**config.mk**
```make
export PLATFORM = ihp-sg13g2
export DESIGN_NAME = uart_rx_os16
export DESIGN_NICKNAME = d
export VERILOG_FILES = /design/src/rtl/uart_pkg.sv /design/src/rtl/uart_rx_sync.sv /design/src/rtl/uart_rx_os16.sv
export SDC_FILE = /design/constraint.sdc
export NUM_CORES = 1
export LEC_CHECK = 0
export ABC_AREA = 1
export BUFFER_PORTS_ARGS = -buffer_cell sg13g2_buf_2
export CORE_MARGIN = 20
export CORE_UTILIZATION = 56
export CTS_CLUSTER_DIAMETER = 200
export DETAILED_ROUTE_END_ITERATION = 12
export PLACE_DENSITY = 0.85
export SLEW_MARGIN = 20
export SYNTH_ARGS = -nofsm -noshare
export SYNTH_HDL_FRONTEND = slang
export SYNTH_SLANG_ARGS = --single-unit
export TNS_END_PERCENT = 30
```
**constraint.sdc**
```tcl
create_clock -name clk -period 1.3 [get_ports clk]
set_clock_uncertainty 0.2 [all_clocks]
set_input_delay 0.195 -clock clk [delete_from_list [all_inputs] [get_ports clk]]
set_output_delay 0.195 -clock clk [all_outputs]
set_load 0.005 [all_outputs]
```
**src/rtl/uart_pkg.sv**
```systemverilog
// Shared UART definitions: FSM state encoding, oversampling constants and the
// 2-of-3 vote used when UART_RX_MAJORITY_EN is defined.
package uart_pkg;

    typedef enum logic [1:0] {
        IDLE,
        START,
        DATA,
        STOP
    } state_t;

    localparam int OS_RATE = 16;
    localparam int OS_W    = 4;

    localparam logic [OS_W-1:0] SAMPLE_MID = 4'd8;
    localparam logic [OS_W-1:0] SAMPLE_LO  = 4'd7;
    localparam logic [OS_W-1:0] SAMPLE_HI  = 4'd9;
    localparam logic [OS_W-1:0] OS_LAST    = OS_W'(OS_RATE - 1);

    function automatic logic maj3(input logic a, input logic b, input logic c);
        return (a & b) | (a & c) | (b & c);
    endfunction

endpackage

```
**src/rtl/uart_rx_sync.sv**
```systemverilog
// rx_in synchronizer (flops reset to idle-high) with falling-edge detect on
// the synchronized line.
module uart_rx_sync #(
    parameter int SYNC_STAGES = 2
) (
    input  logic clk,
    input  logic rst,
    input  logic rx_in,
    output logic rx_s,
    output logic fall
);

    logic [SYNC_STAGES-1:0] r_sync;
    logic                   r_prev;

    always_ff @(posedge clk or posedge rst) begin
        if (rst) begin
            r_sync <= '1;
            r_prev <= 1'b1;
        end else begin
            r_sync <= {r_sync[SYNC_STAGES-2:0], rx_in};
            r_prev <= r_sync[SYNC_STAGES-1];
        end
    end

    assign rx_s = r_sync[SYNC_STAGES-1];
    assign fall = r_prev & ~r_sync[SYNC_STAGES-1];

endmodule

```
**src/rtl/uart_rx_os16.sv**
```systemverilog
// 8N1 UART receiver with 16x oversampling and a one-entry valid/ready holding
// register. Define UART_RX_MAJORITY_EN for 2-of-3 voting at os_cnt 7/8/9.
module uart_rx_os16
    import uart_pkg::*;
#(
    parameter int DATA_BITS   = 8,
    parameter int SYNC_STAGES = 2
) (
    input  logic                 clk,
    input  logic                 rst,
    input  logic                 baud_tick,
    input  logic                 rx_in,
    output logic [DATA_BITS-1:0] rx_data,
    output logic                 rx_valid,
    input  logic                 rx_ready,
    output logic                 frame_err,
    output logic                 overrun
);

    localparam int                BIT_W    = (DATA_BITS > 1) ? $clog2(DATA_BITS) : 1;
    localparam logic [BIT_W-1:0]  LAST_BIT = BIT_W'(DATA_BITS - 1);

    logic                 w_rx_s;
    logic                 w_fall;
    logic                 w_bit;
    logic                 w_decide;
    logic                 w_wend;

    state_t               r_state;
    logic [OS_W-1:0]      r_os;
    logic [BIT_W-1:0]     r_bit;
    logic [DATA_BITS-1:0] r_shreg;
    logic [DATA_BITS-1:0] r_data;
    logic                 r_valid;
    logic                 r_ferr;
    logic                 r_ovr;

    uart_rx_sync #(
        .SYNC_STAGES(SYNC_STAGES)
    ) u_sync (
        .clk  (clk),
        .rst  (rst),
        .rx_in(rx_in),
        .rx_s (w_rx_s),
        .fall (w_fall)
    );

`ifdef UART_RX_MAJORITY_EN
    localparam logic [OS_W-1:0] DECIDE = SAMPLE_HI;
    logic [1:0] r_votes;

    // Early votes are only meaningful inside a window, so they need no reset.
    always_ff @(posedge clk) begin
        if (baud_tick && r_os == SAMPLE_LO) r_votes[0] <= w_rx_s;
        if (baud_tick && r_os == SAMPLE_MID) r_votes[1] <= w_rx_s;
    end

    assign w_bit = maj3(r_votes[0], r_votes[1], w_rx_s);
`else
    localparam logic [OS_W-1:0] DECIDE = SAMPLE_MID;

    assign w_bit = w_rx_s;
`endif

    assign w_decide = baud_tick && (r_os == DECIDE);
    assign w_wend   = baud_tick && (r_os == OS_LAST);

    always_ff @(posedge clk) begin
        if (r_state == DATA && w_decide) r_shreg <= {w_bit, r_shreg[DATA_BITS-1:1]};
    end

    always_ff @(posedge clk or posedge rst) begin
        if (rst) begin
            r_state <= IDLE;
            r_os    <= '0;
            r_bit   <= '0;
            r_data  <= '0;
            r_valid <= 1'b0;
            r_ferr  <= 1'b0;
            r_ovr   <= 1'b0;
        end else begin
            r_ferr <= 1'b0;
            r_ovr  <= 1'b0;
            if (r_valid && rx_ready) r_valid <= 1'b0;
            if (r_state != IDLE && baud_tick) r_os <= r_os + 1'b1;

            case (r_state)
                IDLE: begin
                    if (w_fall) begin
                        r_os    <= '0;
                        r_bit   <= '0;
                        r_state <= START;
                    end
                end
                START: begin
                    if (w_decide && w_bit) r_state <= IDLE;
                    else if (w_wend) r_state <= DATA;
                end
                DATA: begin
                    if (w_wend) begin
                        if (r_bit == LAST_BIT) r_state <= STOP;
                        else r_bit <= r_bit + 1'b1;
                    end
                end
                STOP: begin
                    // Leaving at mid-stop lets the next start edge arrive early.
                    if (w_decide) begin
                        r_state <= IDLE;
                        if (!w_bit) begin
                            r_ferr <= 1'b1;
                        end else if (!r_valid || rx_ready) begin
                            r_data  <= r_shreg;
                            r_valid <= 1'b1;
                        end else begin
                            r_ovr <= 1'b1;
                        end
                    end
                end
                default: r_state <= IDLE;
            endcase
        end
    end

    assign rx_data   = r_data;
    assign rx_valid  = r_valid;
    assign frame_err = r_ferr;
    assign overrun   = r_ovr;

endmodule

```
After elaboration in Yosys (flattened, before gate mapping)
Index checks and enable logic that the tools add are counted.
{"block": "op_classes", "n_reduce_logical": 14, "n_bitwise": 2, "n_addsub": 2, "mux": 26, "n_eq_ne": 12}
{"cell": "$mux 1", "count": 12}
{"cell": "$mux 2", "count": 6}
{"cell": "$mux 4", "count": 3}
{"cell": "$mux 3", "count": 3}
{"cell": "$eq 4x4->1 const B", "count": 2}
{"cell": "$pmux 2 s4", "count": 1}
{"cell": "$reduce_and 4->1", "count": 2}
{"cell": "$logic_and 1x1->1", "count": 6}
{"cell": "$ne 2x2->1 const B", "count": 3}
{"cell": "$pmux 3 s2", "count": 1}
{"cell": "$reduce_and 5->1", "count": 1}
{"cell": "$add 4x1->4 const B", "count": 1}
{"cell": "$eq 2x2->1 const B", "count": 2}
{"cell": "$ne 2x1->1 const B", "count": 2}
{"cell": "$reduce_bool 2->1", "count": 2}
{"cell": "$add 3x1->3 const B", "count": 1}
{"cell": "$eq 3x3->1 const B", "count": 1}
{"cell": "$ne 3x3->1 const B", "count": 1}
{"cell": "$eq 2x1->1 const B", "count": 1}
{"cell": "$logic_not 2->1", "count": 1}
{"cell": "$and 1x1->1", "count": 1}
{"cell": "$logic_not 1->1", "count": 1}
{"cell": "$logic_or 1x1->1", "count": 1}
{"cell": "$not 1->1", "count": 1}
{"block": "totals", "register_bits": 31, "elab_cells": 66, "output_inout_bits": 11, "in_bits": 5}

Longest topological paths before layout
Gate-level depths: netlist of the first run.
{"block": "logic_depth", "depth_word": 6, "ltp_mapped": 9, "depth_no_buf": 8}

Hierarchy
A second synthesis of the first run with hierarchy kept.
{"block": "hier_totals", "hier_cells": 151, "hier_area_um2": 2525.6}
{"mod": "uart_rx_os16", "n_inst": 1, "cells_each": 144, "area_each_um2": 2346.0, "seq_area_each_um2": 1371.7}
{"mod": "uart_rx_sync", "n_inst": 1, "cells_each": 7, "area_each_um2": 179.6, "seq_area_each_um2": 147.0}

Worst setup path after synthesis of the first run
OpenSTA, ideal clock, no wires.
{"block": "synth_timing", "path_kind": "reg2reg", "start": "register r_os[1]", "end": "register r_data[1], in the netlist rx_data[1]", "arrival_ns": 0.782, "required_ns": 0.974, "setup_slack_ns": 0.192, "n_path_buf": 2, "path_stages_with_launch": 9, "synth_period_minus_slack_ns": 1.108, "setup_ns": 0.126, "path_cell_list": "dfrbpq_1 inv_4 nor2b_2 nand2_2 nor2_2 nand3_1 buf_4 buf_16 o21ai_1"}
{"block": "synth_between", "elab_chain_len": 3}
{"element": "start: declaration", "line": "uart_rx_os16.sv:30", "source": "logic [OS_W-1:0] r_os;"}
{"element": "start signal: assignment", "line": "uart_rx_os16.sv:85", "source": "if (r_state != IDLE && baud_tick) r_os <= r_os + 1'b1;"}
{"element": "$eq 4x4->1", "line": "uart_rx_os16.sv:65", "source": "assign w_decide = baud_tick && (r_os == DECIDE);"}
{"element": "$logic_and 1x1->1", "line": "uart_rx_os16.sv:65"}
{"element": "$reduce_and 4->1 (no line)"}
{"element": "end signal: assignment", "line": "uart_rx_os16.sv:112", "source": "r_data <= r_shreg;"}
{"element": "end: declaration", "line": "uart_rx_os16.sv:33", "source": "logic [DATA_BITS-1:0] r_data;"}
No other way between the ends.
A chain may end at the register's enable or synchronous reset.

Worst setup path in the final report of the first run
{"block": "layout_timing", "start": "register r_os[1]", "end": "register r_data[3], in the netlist rx_data[3]"}
The elaborated chain is that of the path after synthesis.

==> impl_metrics.yaml, run 1 <==
status:
  outcome: "finished, violations left"
  violations: "negative hold slack"
die:
  coreArea_sq_um: 4010
  initial_core_util_pct: 62.5
  die-area_sq_um: 11400
  num_rows: 16
  ios: 16
  nWellTaps: 0
  die_y_um: 107
  dieWidth_um: 107
sta:
  drv_fanout: 0
  period_share_pct: 96.3
  clock.fmax_ghz: 0.799
  tightestPinTransition_ns: 0.205
  finalSetupViolCount: 0
  setup_tns_ns: 0
  period_needed_ns: 1.25
  holdWs_ns: -0.00184
  slew_headroom_pct: 91.8
  hold_violations: 1
  drv_slew: 0
  setup_ws_ns: 0.0480
power:
  swShare_pct: 19.8
  power_frac_comb_pct: 12.3
  leakagePower_nw: 82.8
  ir_drop_v: 0.00568
  p_seq_share_pct: 70.9
  powerDensity_nw_per_um2: 691
  cellInternalPower_mw: 1.60
  netSwitchingPower_mw: 0.396
  pwr-share-clk_pct: 16.8
cts:
  cts_tree: "done"
  clk_path_buf_depth: 2
  cts_root_buffer: "buf_2"
  cts_buffers: 9
  htreeDepth: 3
  clock_sinks: 31
  clk_pin_slew_worst_paths_ns: 0.05
  clock_latency_ns: 0.22
cells_and_area:
  nets: 202
  synthToLayoutAreaGrowth_pct: 15.5
  multi_input_area_sq_um: 778
  fillerInstances: 196
  final_core_util_pct: 72.1
  diodes: 0
  regArea_sq_um: 1520
  drive_gt1_share_pct: 20.9
  instances_no_fill: 196
yosys:
  yosysTopAreaCell: "dfrbpq_1"
  seq_area_frac_synth_pct: 60.7
  synth_compound_area_share_pct: 9.43
  synth_common_cells: "dfrbpq_1 (31), nand2_1 (30), inv_1 (22)"
  synth_comb_area_leader: "simple AND/OR/NAND/NOR gates"
  yosysUniqueCellTypes: 22
  ys.flop_type: "dfrbpq_1"
  yosys_warnings: 1
  synth_xor_area_share_pct: 0
  synth_top_area_share_pct: 60.7
  syn_inst: 148
  synthTopCellsByArea: "dfrbpq_1 (61%), nand2_1 (8.7%), o21ai_1 (7.3%)"
  syn_avg_cell_area_sq_um: 16.9
  synthSimpleGateAreaFrac_pct: 21.2
  synth.most_common_cell: "dfrbpq_1"
  syn_area_sq_um: 2500
  synthMuxAreaShare_pct: 0
  synth_seq_cells: 31
place:
  place.gp.congestion: 0.474
  placed_cells: 176
  place.detailed.hpwl_um: 2980
  port_buffers: 15
  place_ws_ns: -0.00830
setup_path:
  endpoint_kind: "flop"
  critPathRequiredTime_ns: 1.19
  r2r_start: "r_os[1]$_DFF_PP0_"
  startpoint: "r_os[1]$_DFF_PP0_"
  worst-path-max-fanout: 8
  r2r_slack_ns: 0.05
  start_kind: "flop"
  r2r_end: "rx_data[3]$_DFFE_PP0P_"
  rr_worst_depth: 7
  arrival_ns: 1.14
  critPathKind: "reg -> reg"
  critPathCapture: "rx_data[3]$_DFFE_PP0P_"
run:
  cap_violations: 0
detailed_routing:
  drtAntennaViolNets: 0
  wl_per_cell_um: 20.8
  initialDrtViolationCount: 82
  routed_wl_um: 4070
  viasPerCell: 5.82
  via_count: 1140
  drc: 0
  first_pass_iters: 4
global_routing:
  grtUsagemetal2_pct: 14.5
  gr-total-overflow: 0
  grtUsagemetal3_pct: 7.18
  grt_pass1_wl_um: 6180
  grt_max_degree: 9
  grtUsagemetal4_pct: 0.131
  antenna_found_initial: 0
  gr-max-usage-layer: "Metal2"
  track_usage_pct: 5.20
  grt_pass1_vias: 1030
worst_hold_path:
  hold_path_class: "reg -> reg"
cell families (layout without fill, tap and decap cells):
kind of cell | after synthesis | in the layout
buffers and inverters | 27 | 68
and+or+nand+nor | 63 | 63
AOI/OAI and AO/OA | 26 | 26
DFF | 31 | 31
other | 1 | 8
cell type report:
cell class	count	share of cell area (%)
flip-flops and latches	31	52.7
inverters	23	4.52
clock buffers	9	2.82
clock inverters	1	0.188
repair buffers	35	10.8
tie cells	8	2.01
multi-input cells	89	26.9
cells in the final DEF (no fill, tap or decap), drive strengths merged:
master and count:
buf 41, nand2 32, dfrbpq 31, inv 24, o21ai 20, nor2 14, tiehi 8, a21oi 6
nor3 6, nand3 4, dlygate4sd3 3, nand2b 2, nor2b 2, nor4 1, and2 1, nand4 1
per-stage QoR:
stage / power (mW) / hold WS [ns] / instance area [sq um]
final: 2.00 / -0.00184 / 2890
after global routing: 2.07 / 0.00699 / 2890
after CTS: 1.97 / 0.0000207 / 2820
after detailed placement: 1.63 / -0.0137 / 2690
after global placement: 1.61 / -0.0145 / 2690
after floorplan: 1.58 / -0.0164 / 2550
worst min-delay path by stage:
stage	start	end	slack (ns)	depth (start not counted)
floorplan	u_sync.r_sync[0]$_DFF_PP1_	u_sync.r_sync[1]$_DFF_PP1_	-0.02	0
global placement	u_sync.r_sync[0]$_DFF_PP1_	u_sync.r_sync[1]$_DFF_PP1_	-0.01	0
detailed placement	u_sync.r_sync[0]$_DFF_PP1_	u_sync.r_sync[1]$_DFF_PP1_	-0.01	0
CTS	u_sync.r_sync[0]$_DFF_PP1_	u_sync.r_sync[1]$_DFF_PP1_	0.00002	0
global route	u_sync.r_sync[0]$_DFF_PP1_	u_sync.r_sync[1]$_DFF_PP1_	0.007	0
finish	u_sync.r_sync[0]$_DFF_PP1_	u_sync.r_sync[1]$_DFF_PP1_	-0.002	0
state kept, by name (all words and copies together) (netlist names):
register and flops:
r_bit 3, r_os 4, rx_data 8, rx_valid 1, u_sync.r_prev 1, r_shreg 8, frame_err 1, r_state 2
u_sync.r_sync 2, overrun 1
power by group through the flow:
stage | Clock [mW] | Sequential (mW) | Combinational, mW
2_1_floorplan | 0 | 1.41 | 0.163
3_3_place_gp | 0 | 1.42 | 0.189
3_5_place_dp | 0 | 1.43 | 0.207
4_1_cts | 0.346 | 1.41 | 0.215
5_1_grt | 0.387 | 1.42 | 0.266
6_report | 0.335 | 1.42 | 0.245
timing repair:
action                                  in CTS  in global routing
hold endpoints to repair                     4                  0
setup buffers                                0                  7
hold buffers                                 3                  0
resized for setup                            0                  7
endpoints found under the setup margin       0                 17
critical path, stage by stage (launching register included):
cell      delay, ns
dfrbpq_2       0.21
inv_4          0.03
nor2b_2        0.11
nand2_2        0.08
nor2_2         0.08
nand3_1        0.14
buf_2          0.16
o21ai_1        0.11
per-layer routing:
metal   wire [um]  vias to the layer above  part of all wire (%)
Metal5          0                        -                     0
Metal4        216                        0                   5.3
Metal3       1610                       43                    40
Metal2       2240                      520                    55
Metal1          -                      577                     -
Power figures use the tool's default switching activity.
==> run 2, diff against run 1 <==
--- a/config.mk
+++ b/config.mk
@@ -15,5 +15,6 @@
 export SLEW_MARGIN = 20
 export SYNTH_ARGS = -nofsm -noshare
 export SYNTH_HDL_FRONTEND = slang
+export SYNTH_HIERARCHICAL = 1
 export SYNTH_SLANG_ARGS = --single-unit
 export TNS_END_PERCENT = 30
==> impl_metrics.yaml, run 2 <==
setup_path:
  worst-path-max-fanout: 6
  critPathKind: "reg -> reg"
  r2r_slack_ns: 0.1
  arrival_ns: 1.09
  r2r_end: "r_bit[0]$_DFFE_PP0P_"
  cp_top_family: "simple AND/OR/NAND/NOR gates"
  crit_top_cell: "nand2_1"
  start_kind: "flop"
  crit_chain: "nand2_1, nor2b_1, nand2_1, nand2_1, nand2_1, inv_1, nand2_2, o21ai_1"
  endpoint_kind: "flop"
  startpoint: "r_os[2]$_DFF_PP0_"
  critical_path_buf_inv_count: 1
  critPathRequiredTime_ns: 1.19
  slowest_delay_ns: 0.22
  cp_slowest_cell: "dfrbpq_1"
  rr_worst_depth: 8
  r2r_start: "r_os[2]$_DFF_PP0_"
global_routing:
  gr-total-overflow: 0
  antenna_found_initial: 0
  grt_pass1_vias: 1082
  grt_max_degree: 9
  grt_pass1_wl_um: 6100
  track_usage_pct: 4.98
sta:
  finalSetupViolCount: 0
  slew_headroom_pct: 92.1
  drv_fanout: 0
  rsz0062_at_grt: "false"
  period_share_pct: 92.4
  hold_violations: 0
  clock.fmax_ghz: 0.833
  setup_tns_ns: 0
  period_needed_ns: 1.20
  drv_slew: 0
  tightestPinTransition_ns: 0.198
power:
  netSwitchingPower_mw: 0.522
  ir_drop_v: 0.00595
  cellInternalPower_mw: 1.77
  swShare_pct: 22.8
  powerDensity_nw_per_um2: 805
  p_seq_share_pct: 67.7
  power_frac_comb_pct: 17.7
  pwr-share-clk_pct: 14.5
  leakagePower_nw: 103
cts:
  clock_sinks: 31
  htreeDepth: 3
  clk_pin_slew_worst_paths_ns: 0.05
  cts_root_buffer: "buf_2"
  clk_path_buf_depth: 2
  clock_latency_ns: 0.22
  cts_buffers: 9
  cts_tree: "done"
detailed_routing:
  drtAntennaViolNets: 0
  wl_per_cell_um: 19.2
  viasPerCell: 5.36
  initialDrtViolationCount: 55
  drc: 0
  via_count: 1024
  routed_wl_um: 3670
  first_pass_iters: 4
die:
  initial_core_util_pct: 58.9
  num_rows: 17
  coreArea_sq_um: 4290
  nWellTaps: 0
  die_y_um: 107
  dieWidth_um: 107
  ios: 16
  die-area_sq_um: 11500
cells_and_area:
  synthToLayoutAreaGrowth_pct: 12.6
  mostFrequentLayoutCells: "nand2_1 (37), dfrbpq_1 (30), buf_2 (27)"
  diodes: 0
  final_cell_area_sq_um: 2840
  nets: 197
  drive_gt1_share_pct: 20.4
  layout_commonest_cell: "nand2_1"
yosys:
  ys.flop_type: "dfrbpq_1"
  yosys_warnings: 4
  synth_common_cells: "nand2_1 (39), dfrbpq_1 (31), o21ai_1 (20)"
  synth.most_common_cell: "nand2_1"
  syn_inst: 151
  yosysUniqueCellTypes: 23
  syn_avg_cell_area_sq_um: 16.7
  synth_seq_cells: 31
  seq_area_frac_synth_pct: 60.1
  syn_area_sq_um: 2530
  yosysTopAreaCell: "dfrbpq_1"
  synth_top_area_share_pct: 60.1
  synthTopCellsByArea: "dfrbpq_1 (60%), nand2_1 (11%), o21ai_1 (7.2%)"
place:
  place.detailed.hpwl_um: 2870
  port_buffers: 15
  placed_area_sq_um: 2720
  place.gp.congestion: 0.489
worst_hold_path:
  hold_start: "u_sync/r_sync[0]$_DFF_PP1_"
  hold_path_class: "reg -> reg"
  whs_path_depth: 0
  min_to: "u_sync/r_sync[1]$_DFF_PP1_"
status:
  outcome: "finished, final reports clean"
run:
  cap_violations: 0
-- run 2: worst reg2reg max path, delay by kind of cell, from the launching register on --
kind / cells / stage delay, ns
buffers and inverters: 1 / 0.06
flip-flops: 1 / 0.22
AO/OA/AOI/OAI: 1 / 0.11
AND/OR/NAND/NOR: 6 / 0.48
-- run 2: repair_timing --
action,CTS,global route
hold buffers,1,0
endpoints found under the hold margin,1,0
setup endpoints to repair,0,14
resized for setup,0,6
setup buffers,0,1
-- run 2: power groups by stage --
| stage | clock network [mW] | logic, mW | registers, mW |
|---|---|---|---|
| 2_1_floorplan | 0 | 0.308 | 1.54 |
| 3_3_place_gp | 0 | 0.351 | 1.56 |
| 3_5_place_dp | 0 | 0.384 | 1.56 |
| 4_1_cts | 0.339 | 0.388 | 1.54 |
| 5_1_grt | 0.376 | 0.464 | 1.56 |
| 6_report | 0.333 | 0.406 | 1.55 |
-- run 2: layer usage --
layer	global-route usage (%)	share of wire, %	routed length, um	vias to the layer above
Metal1	-	-	-	570
Metal2	13.2	55	2030	436
Metal3	7.45	42	1550	18
Metal4	0	2.6	97	0
Metal5	0	0	0	-
-- run 2: cell families after synthesis --
| kind of cell | share of synthesized area, % |
|---|---|
| AOI/OAI and AO/OA | 9.84 |
| xor gates and xnor gates | 0.575 |
| other | 0.287 |
| DFF | 60.1 |
| buffers and inverters | 7.61 |
| muxes | 0.718 |
| and+or+nand+nor | 20.8 |
-- run 2: worst max path at each step --
stage | endpoint | slack [ns] | cells after the start
finish | r_bit[0]$_DFFE_PP0P_ | 0.1 | 8
global route | rx_data[7]$_DFFE_PP0P_ | 0.003 | 8
detailed placement | r_bit[1]$_DFFE_PP0P_ | 0.05 | 8
global placement | rx_data[5]$_DFFE_PP0P_ | 0.10 | 8
floorplan | rx_data[1]$_DFFE_PP0P_ | 0.19 | 8
CTS | r_bit[0]$_DFFE_PP0P_ | 0.03 | 8
-- run 2: layout make-up --
type,count,area [sq um]
Sequential cell,31,1520
Fill cell,215,1440
Multi-Input combinational cell,95,818
Timing Repair Buffer,27,245
Inverter,20,116
Clock buffer,9,81.6
Tie cell,8,58.1
Clock inverter,1,5.44
-- run 2: per-stage QoR --
| stage | cells | hold slack, ns | worst slack, ns | power (mW) | util, % |
|---|---|---|---|---|---|
| final | 191 | 0.00690 | 0.0994 | 2.29 | 66.4 |
| after global routing | 191 | 0.00374 | 0.00294 | 2.41 | 66.4 |
| after CTS | 190 | 0.00400 | 0.0340 | 2.27 | 65.8 |
| after detailed placement | 179 | -0.00879 | 0.0519 | 1.95 | 63.4 |
| after global placement | 179 | -0.0128 | 0.100 | 1.91 | 63.4 |
| after floorplan | 158 | -0.0164 | 0.193 | 1.85 | - |
==> run 3, diff against run 2 <==
--- a/config.mk
+++ b/config.mk
@@ -11,7 +11,7 @@
 export CORE_UTILIZATION = 56
 export CTS_CLUSTER_DIAMETER = 200
 export DETAILED_ROUTE_END_ITERATION = 12
-export PLACE_DENSITY = 0.85
+export PLACE_DENSITY = 0.79
 export SLEW_MARGIN = 20
 export SYNTH_ARGS = -nofsm -noshare
 export SYNTH_HDL_FRONTEND = slang
==> impl_metrics.yaml, run 3 (synthesized netlist as in run 2, its figures left out) <==
cts:
  clk_path_buf_depth: 2
  clk_pin_slew_worst_paths_ns: 0.05
  htreeDepth: 3
  clock_sinks: 31
  cts_buffers: 9
  clock_latency_ns: 0.22
  cts_tree: "done"
  cts_root_buffer: "buf_2"
detailed_routing:
  first_pass_iters: 4
  via_count: 1040
  drc: 0
  routed_wl_um: 3550
  viasPerCell: 5.42
  drtAntennaViolNets: 0
  wl_per_cell_um: 18.5
  initialDrtViolationCount: 44
place:
  port_buffers: 15
  place.gp.congestion: 0.488
  place.detailed.hpwl_um: 2600
sta:
  finalSetupViolCount: 0
  hold_violations: 0
  holdWs_ns: 0.00244
  period_share_pct: 92.3
  tightestPinTransition_ns: 0.158
  slew_headroom_pct: 93.7
  drv_slew: 0
  setup_tns_ns: 0
  drv_fanout: 0
  period_needed_ns: 1.20
  clock.fmax_ghz: 0.833
  rsz0062_at_grt: "false"
die:
  ios: 16
  initial_core_util_pct: 58.9
  dieWidth_um: 107
  die_y_um: 107
  nWellTaps: 0
  coreArea_sq_um: 4290
  die-area_sq_um: 11500
  num_rows: 17
cells_and_area:
  synthToLayoutAreaGrowth_pct: 13.8
  layout_commonest_cell: "nand2_1"
  drive_gt1_share_pct: 20.8
  mostFrequentLayoutCells: "nand2_1 (37), dfrbpq_1 (31), buf_2 (28)"
  diodes: 0
  fillerInstances: 220
  nets: 198
setup_path:
  critPathKind: "reg -> reg"
  worst-path-max-fanout: 8
  start_kind: "flop"
  critPathRequiredTime_ns: 1.19
  r2r_slack_ns: 0.1
  arrival_ns: 1.09
  endpoint_kind: "flop"
global_routing:
  grt_pass1_vias: 1081
  grt_pass1_wl_um: 6030
  track_usage_pct: 5.03
  gr-total-overflow: 0
  antenna_found_initial: 0
  grt_max_degree: 9
power:
  leakagePower_nw: 101
  ir_drop_v: 0.00567
  powerDensity_nw_per_um2: 799
status:
  outcome: "finished, final reports clean"
worst_hold_path:
  hold_path_class: "reg -> reg"
run:
  cap_violations: 0
run 3: stage by stage:
step	setup WS (ns)	util, %	power (mW)	instance area (sq um)	instances
after floorplan	0.193	-	1.85	2580	158
after global placement	0.0936	63.4	1.91	2720	179
after detailed placement	0.0240	63.4	1.94	2720	179
after CTS	0.0640	66.2	2.28	2840	191
after global routing	0.00627	67.0	2.41	2870	192
final	0.0996	67.0	2.30	2870	192
run 3: report_power, final:
group	switching [mW]	internal [mW]
Clock	0.203	0.138
Combinational	0.239	0.172
Sequential	0.0824	1.46
Total	0.524	1.77
run 3: final timing paths:
check | start | to | cells after the start
worst max-delay path | r_state[1]$_DFFE_PP0P_ | r_shreg[0]$_DFFE_PP_ | 5
worst min-delay path | u_sync/r_sync[0]$_DFF_PP1_ | u_sync/r_sync[1]$_DFF_PP1_ | 0
worst max register to register | r_state[1]$_DFFE_PP0P_ | r_shreg[0]$_DFFE_PP_ | 5
worst min register to register | u_sync/r_sync[0]$_DFF_PP1_ | u_sync/r_sync[1]$_DFF_PP1_ | 0
max in group asynchronous | rst | frame_err$_DFF_PP0_ | 4
min in group asynchronous | rst | u_sync/r_sync[0]$_DFF_PP1_ | 3
run 3: area by class of cell:
cell class,count,area [sq um],share of cell area [%]
timing repair buffer,28,272,9.47
tie,8,58.1,2.02
inverter,20,116,4.04
clock buffer,9,81.6,2.84
clock inverter,1,5.44,0.189
sequential,31,1520,52.8
multi-input combinational,95,822,28.6
run 3: worst max-delay path: stages (launching register included):
cell and delay (ns):
dfrbpq_1 0.24, nor2b_2 0.17, nand3_1 0.10, buf_4 0.11, buf_2 0.12, o21ai_1 0.12
run 3: timing repair:
action	CTS	global route
setup endpoints to repair	0	12
hold buffers	2	1
endpoints found under the hold margin	3	2
setup buffers	0	0
gates resized for setup	0	6
run 3: metal layers:
layer	share of wire (%)	up-vias	global-route usage, %	wire length (um)
Metal1	-	572	-	-
Metal2	55	451	13.0	1970
Metal3	42	17	7.77	1500
Metal4	2.3	0	0	83
Metal5	0	-	0	0
